**config.mk**
```make
export PLATFORM = asap7
export DESIGN_NAME = count_window_monitor
export DESIGN_NICKNAME = d
export VERILOG_FILES = /design/src/rtl/count_mon_pkg.sv /design/src/rtl/count_zone_classify.sv /design/src/rtl/count_window_monitor.sv
export SDC_FILE = /design/constraint.sdc
export NUM_CORES = 1
export LEC_CHECK = 0
export BUFFER_PORTS_ARGS = -buffer_cell BUFx2_ASAP7_75t_R
export CAP_MARGIN = 20
export CORE_MARGIN = 2
export CORE_UTILIZATION = 35
export CORNER = BC
export DETAILED_ROUTE_END_ITERATION = 8
export SLEW_MARGIN = 20
export SYNTH_ARGS = -nofsm -noshare
export SYNTH_HDL_FRONTEND = slang
export SYNTH_SLANG_ARGS = --single-unit
```
**constraint.sdc**
```tcl
# times in ps, capacitances in fF
create_clock -name clk -period 430 [get_ports clk]
set_clock_uncertainty 15 [all_clocks]
set_input_delay 86 -clock clk [delete_from_list [all_inputs] [get_ports clk]]
set_output_delay 86 -clock clk [all_outputs]
set_load 1 [all_outputs]
```
**src/rtl/count_mon_pkg.sv**
```systemverilog
// Shared constants for the count window monitor: zone encodings and default sizes.
package count_mon_pkg;

    localparam logic [1:0] ZONE_INIT   = 2'b00;
    localparam logic [1:0] ZONE_BELOW  = 2'b01;
    localparam logic [1:0] ZONE_INSIDE = 2'b10;
    localparam logic [1:0] ZONE_ABOVE  = 2'b11;

    localparam int DEF_WIDTH      = 8;
    localparam int DEF_STALL_LIM  = 16;
    localparam int DEF_WRAP_CNT_W = 8;

endpackage

```
**src/rtl/count_zone_classify.sv**
```systemverilog
// Combinational classification of a count value against an inclusive [lo, hi] window.
module count_zone_classify
    import count_mon_pkg::*;
#(
    parameter int WIDTH = DEF_WIDTH
) (
    input  logic [WIDTH-1:0] count,
    input  logic [WIDTH-1:0] lo,
    input  logic [WIDTH-1:0] hi,
    output logic [1:0]       zone_o
);

    // With lo > hi any count >= lo is also > hi, so an empty window falls out as ABOVE.
    always_comb begin
        zone_o = ZONE_ABOVE;
        if (count < lo) begin
            zone_o = ZONE_BELOW;
        end else if (count <= hi) begin
            zone_o = ZONE_INSIDE;
        end
    end

endmodule

```
**src/rtl/count_window_monitor.sv**
```systemverilog
// Watches an up/down counter bus: window zone FSM with enter/exit pulses,
// MAX<->0 wrap pulses with a signed-modulo tally, and stall detection.
module count_window_monitor
    import count_mon_pkg::*;
#(
    parameter int WIDTH      = DEF_WIDTH,
    parameter int STALL_LIM  = DEF_STALL_LIM,
    parameter int WRAP_CNT_W = DEF_WRAP_CNT_W
) (
    input  logic                  clk,
    input  logic                  clr,
    input  logic                  en,
    input  logic [WIDTH-1:0]      count,
    input  logic [WIDTH-1:0]      lo,
    input  logic [WIDTH-1:0]      hi,
    output logic [1:0]            zone,
    output logic                  in_window,
    output logic                  enter_p,
    output logic                  exit_p,
    output logic                  wrap_up_p,
    output logic                  wrap_dn_p,
    output logic [WRAP_CNT_W-1:0] wrap_cnt,
    output logic                  stalled
);

    localparam int SC_W = $clog2(STALL_LIM + 1);
    localparam logic [SC_W-1:0]  STALL_MAX = SC_W'(STALL_LIM);
    localparam logic [WIDTH-1:0] CNT_MAX   = {WIDTH{1'b1}};
    localparam logic [WIDTH-1:0] CNT_ZERO  = '0;

    logic [1:0]            zone_q, zone_d;
    logic [WIDTH-1:0]      prev_q, prev_d;
    logic                  prev_valid_q, prev_valid_d;
    logic [SC_W-1:0]       stall_cnt_q, stall_cnt_d;
    logic                  stalled_q, stalled_d;
    logic [WRAP_CNT_W-1:0] wrap_cnt_q, wrap_cnt_d;
    logic                  enter_q, enter_d;
    logic                  exit_q, exit_d;
    logic                  wrap_up_q, wrap_up_d;
    logic                  wrap_dn_q, wrap_dn_d;
    logic [1:0]            cls_zone;

    count_zone_classify #(.WIDTH(WIDTH)) u_classify (
        .count  (count),
        .lo     (lo),
        .hi     (hi),
        .zone_o (cls_zone)
    );

    always_comb begin
        zone_d       = zone_q;
        prev_d       = prev_q;
        prev_valid_d = prev_valid_q;
        stall_cnt_d  = stall_cnt_q;
        stalled_d    = stalled_q;
        wrap_cnt_d   = wrap_cnt_q;
        enter_d      = 1'b0;
        exit_d       = 1'b0;
        wrap_up_d    = 1'b0;
        wrap_dn_d    = 1'b0;

        if (en) begin
            prev_d       = count;
            prev_valid_d = 1'b1;
            zone_d       = cls_zone;

            // The first sample after reset only seeds the zone; it never pulses.
            if (zone_q != ZONE_INIT) begin
                enter_d = (cls_zone == ZONE_INSIDE) && (zone_q != ZONE_INSIDE);
                exit_d  = (zone_q == ZONE_INSIDE) && (cls_zone != ZONE_INSIDE);
            end

            if (prev_valid_q) begin
                if ((prev_q == CNT_MAX) && (count == CNT_ZERO)) begin
                    wrap_up_d  = 1'b1;
                    wrap_cnt_d = wrap_cnt_q + WRAP_CNT_W'(1);
                end
                if ((prev_q == CNT_ZERO) && (count == CNT_MAX)) begin
                    wrap_dn_d  = 1'b1;
                    wrap_cnt_d = wrap_cnt_q - WRAP_CNT_W'(1);
                end

                if (count == prev_q) begin
                    stall_cnt_d = (stall_cnt_q == STALL_MAX) ? stall_cnt_q
                                                             : stall_cnt_q + SC_W'(1);
                    stalled_d   = (stall_cnt_d == STALL_MAX);
                end else begin
                    stall_cnt_d = '0;
                    stalled_d   = 1'b0;
                end
            end
        end
    end

    always_ff @(posedge clk) begin
        if (clr) begin
            zone_q       <= ZONE_INIT;
            prev_q       <= '0;
            prev_valid_q <= 1'b0;
            stall_cnt_q  <= '0;
            stalled_q    <= 1'b0;
            wrap_cnt_q   <= '0;
            enter_q      <= 1'b0;
            exit_q       <= 1'b0;
            wrap_up_q    <= 1'b0;
            wrap_dn_q    <= 1'b0;
        end else begin
            zone_q       <= zone_d;
            prev_q       <= prev_d;
            prev_valid_q <= prev_valid_d;
            stall_cnt_q  <= stall_cnt_d;
            stalled_q    <= stalled_d;
            wrap_cnt_q   <= wrap_cnt_d;
            enter_q      <= enter_d;
            exit_q       <= exit_d;
            wrap_up_q    <= wrap_up_d;
            wrap_dn_q    <= wrap_dn_d;
        end
    end

    assign zone      = zone_q;
    assign in_window = (zone_q == ZONE_INSIDE);
    assign enter_p   = enter_q;
    assign exit_p    = exit_q;
    assign wrap_up_p = wrap_up_q;
    assign wrap_dn_p = wrap_dn_q;
    assign wrap_cnt  = wrap_cnt_q;
    assign stalled   = stalled_q;

endmodule
```
==> flow_summary.json <==
{
  "fillers": 410,
  "clk_latency_ps": 36,
  "p_leak_nw": 20.3,
  "slew_headroom": 0.652,
  "ctsHoldBuffers": 0,
  "synth-seq-area-share": 0.292,
  "syn-num-nets": 263,
  "r2r_end": "wrap_cnt[6]",
  "ant_nets": 0,
  "avgRoutedWirePerCell_um": 1.74,
  "stdcell_count": 341,
  "m4_length_um": 76,
  "path_clk_slew_ps": 20,
  "m2Wirelength_um": 225,
  "worstMarginPinSlew_ps": 111,
  "die_h_um": 13.1,
  "fin_util": 0.421,
  "cp_data_arrival_time_ps": 292,
  "max_freq_mhz": 3590,
  "worst_r2r_startpoint": "prev_q[2]",
  "synth_warnings": 1,
  "antenna_cells": 0,
  "drt_first_pass_iters": 4,
  "drc": 0,
  "syn_area_per_cell_um2": 0.123,
  "hold_path.class": "flip-flop to flip-flop",
  "critPathMaxFanout": 7,
  "powerDensity_nw_per_um2": 6180,
  "dieArea_um2": 172,
  "wl_m3_um": 275,
  "p_total_w": 0.000209,
  "worstSetupEndpoint": "wrap_cnt[6]",
  "vias": 2225,
  "rsz0062_at_grt": "no",
  "synth_top_area_cell": "DFFHQNx1",
  "r2r_slack_ps": 168,
  "routed.top_layer": "M5",
  "cts_max_path_buffers": 2,
  "r2r_cells": 8,
  "area_growth_syn_to_layout_pct": 16.6,
  "postSynthCellCount": 235,
  "grt_first_pass_wirelength_um": 949,
  "critPathKind": "input port to flip-flop",
  "max-cap-violations": 0,
  "cts_resized": 0,
  "synth-main-ff-cell": "DFFHQNx1",
  "grt_max_degree": 23,
  "cts_post_setup_buffers_inserted": 0,
  "fin_setup_tns_ps": 0,
  "nets": 303,
  "start_kind": "input port",
  "gp_congestion": 0.556,
  "crit_path_end_kind": "flip-flop",
  "dpl.cell_count": 334,
  "cts_tree": "built",
  "ios": 43,
  "synthTopCellsByArea": "DFFHQNx1 29%, INVx1 5.7%, OA211x2 5.6%",
  "ir_drop_uv": 1240,
  "synth_top_area_share": 0.292,
  "cts_inserted_buffers": 5,
  "required_ps": 443,
  "slew_violations": 0,
  "outcome": "complete, no violations",
  "initial_utilization": 0.361,
  "drt-total-wl_um": 593,
  "cts.sinks": 29,
  "dp_hpwl_um": 480,
  "layout-drive-gt1-share": 0.433,
  "setup_viol": 0,
  "std_cell_rows": 33,
  "grt-ovfl-total": 0,
  "synth.ff_latch_count": 29,
  "fin_crit_sh": 0.648,
  "hold_violations": 0,
  "grt_usage": 0.0426,
  "core_um2": 80.4,
  "vias_per_cell": 6.52,
  "cp-startpoint": "count[2]",
  "cts_htree_levels": 2,
  "cts-root-buf": "BUFx2",
  "port_buffers": 42,
  "synth_area_um2": 29.0,
  "first_iter_violations": 67,
  "async_reset_ff_frac": 0,
  "grt_pass1_vias": 2034,
  "die_w_um": 13.1,
  "min_period_ps": 279,
  "synth_cell_types": 37
}
worst max-delay path: stages:
cell,delay (ps)
BUFx2,17
AND4x1,29
AND5x2,34
FAx1,28
OR5x1,39
NOR2x1,8
AO21x1,15
AND3x1,18
OA21x2,15
how the worst min path moves through the flow:
stage             from       to  slack (ps)  depth (start not counted)
2_1_floorplan  zone[1]  zone[1]          29                          2
3_3_place_gp   zone[1]  zone[1]          30                          2
3_5_place_dp   zone[1]  zone[1]          30                          2
4_1_cts        zone[1]  zone[1]          30                          2
5_1_grt        zone[1]  zone[1]          32                          2
6_report       zone[1]  zone[1]          30                          2
registers in the layout (all words and copies together) (netlist names):
signal / count
wrap_up_p: 1
wrap_cnt: 8
enter_p: 1
prev_valid_q: 1
exit_p: 1
stalled: 1
wrap_dn_p: 1
zone: 2
prev_q: 8
stall_cnt_q: 5
cell usage after synthesis (all sizes together) (4+ instances only):
library cell  number
DFFHQN            29
AO21               7
XNOR2              7
AOI21              5
AND4               9
AND5               7
OA211             14
NAND2             12
OR3                8
INV               39
NOR2              15
OR4                9
OA21              13
AND2              17
BUF                9
AND3               4
AO22               5
cells in the final DEF, fill, tap and decap left out:
| master | instances |
|---|---|
| INVx2 | 1 |
| AOI21x1 | 5 |
| OA22x2 | 3 |
| XNOR2x1 | 2 |
| AO22x1 | 5 |
| XNOR2x2 | 5 |
| AND5x1 | 4 |
| OAI21x1 | 1 |
| AO21x2 | 1 |
| AO221x1 | 1 |
| AND5x2 | 3 |
| AND3x1 | 4 |
| OR4x1 | 9 |
| AO21x1 | 6 |
| OA222x2 | 2 |
| AND2x4 | 2 |
| OAI22x1 | 2 |
| XOR2x2 | 3 |
| NOR2x1 | 15 |
| AO222x2 | 2 |
| BUFx4f | 1 |
| OA31x2 | 1 |
| OR2x2 | 2 |
| OA21x2 | 13 |
| DFFHQNx1 | 29 |
| AOI221x1 | 1 |
| FAx1 | 1 |
| AND2x2 | 15 |
| MAJx2 | 3 |
| OR3x1 | 8 |
| BUFx2 | 48 |
| OR5x1 | 2 |
| OA211x2 | 14 |
| NAND2x1 | 12 |
| NOR3x1 | 2 |
| INVx1 | 38 |
| AND4x1 | 9 |
kinds of logic after synthesis:
family                     share of synthesized area
xor gates and xnor gates                      0.0563
DFF                                            0.292
AOI/OAI and AO/OA                              0.239
and+or+nand+nor                                0.308
buffers and inverters                         0.0845
adders and majority gates                     0.0206
final cells by class:
cell class	instances	area [µm²]	share of cell area
multi-input cells	158	18.1	0.535
flip-flops and latches	29	8.46	0.250
well taps	66	1.92	0.0569
inverters	39	1.72	0.0509
clock buffers	7	0.554	0.0164
repair buffers	42	3.06	0.0906
power breakdown:
part | total [W] | switching, W | internal (W)
Sequential | 0.000107 | 0.00000322 | 0.000104
Clock | 0.0000585 | 0.0000343 | 0.0000242
Combinational | 0.0000429 | 0.0000209 | 0.0000220
Total | 0.000209 | 0.0000584 | 0.000150
per-stage QoR:
stage,setup WS (ps),hold slack (ps),instance area [µm²]
finish,151,30.4,33.8
global placement,112,30.1,33.3
detailed placement,109,30.0,33.3
floorplan,136,29.1,29.0
CTS,154,30.4,33.8
global route,149,31.6,33.8
metal layers:
layer	global-route usage	vias up
M4	0.0288	18
M3	0.0817	125
M5	0.0114	0
M1	-	909
M2	0.0872	1173
M6	0	0
M7	0	-
(Power assumes the default switching activity.)
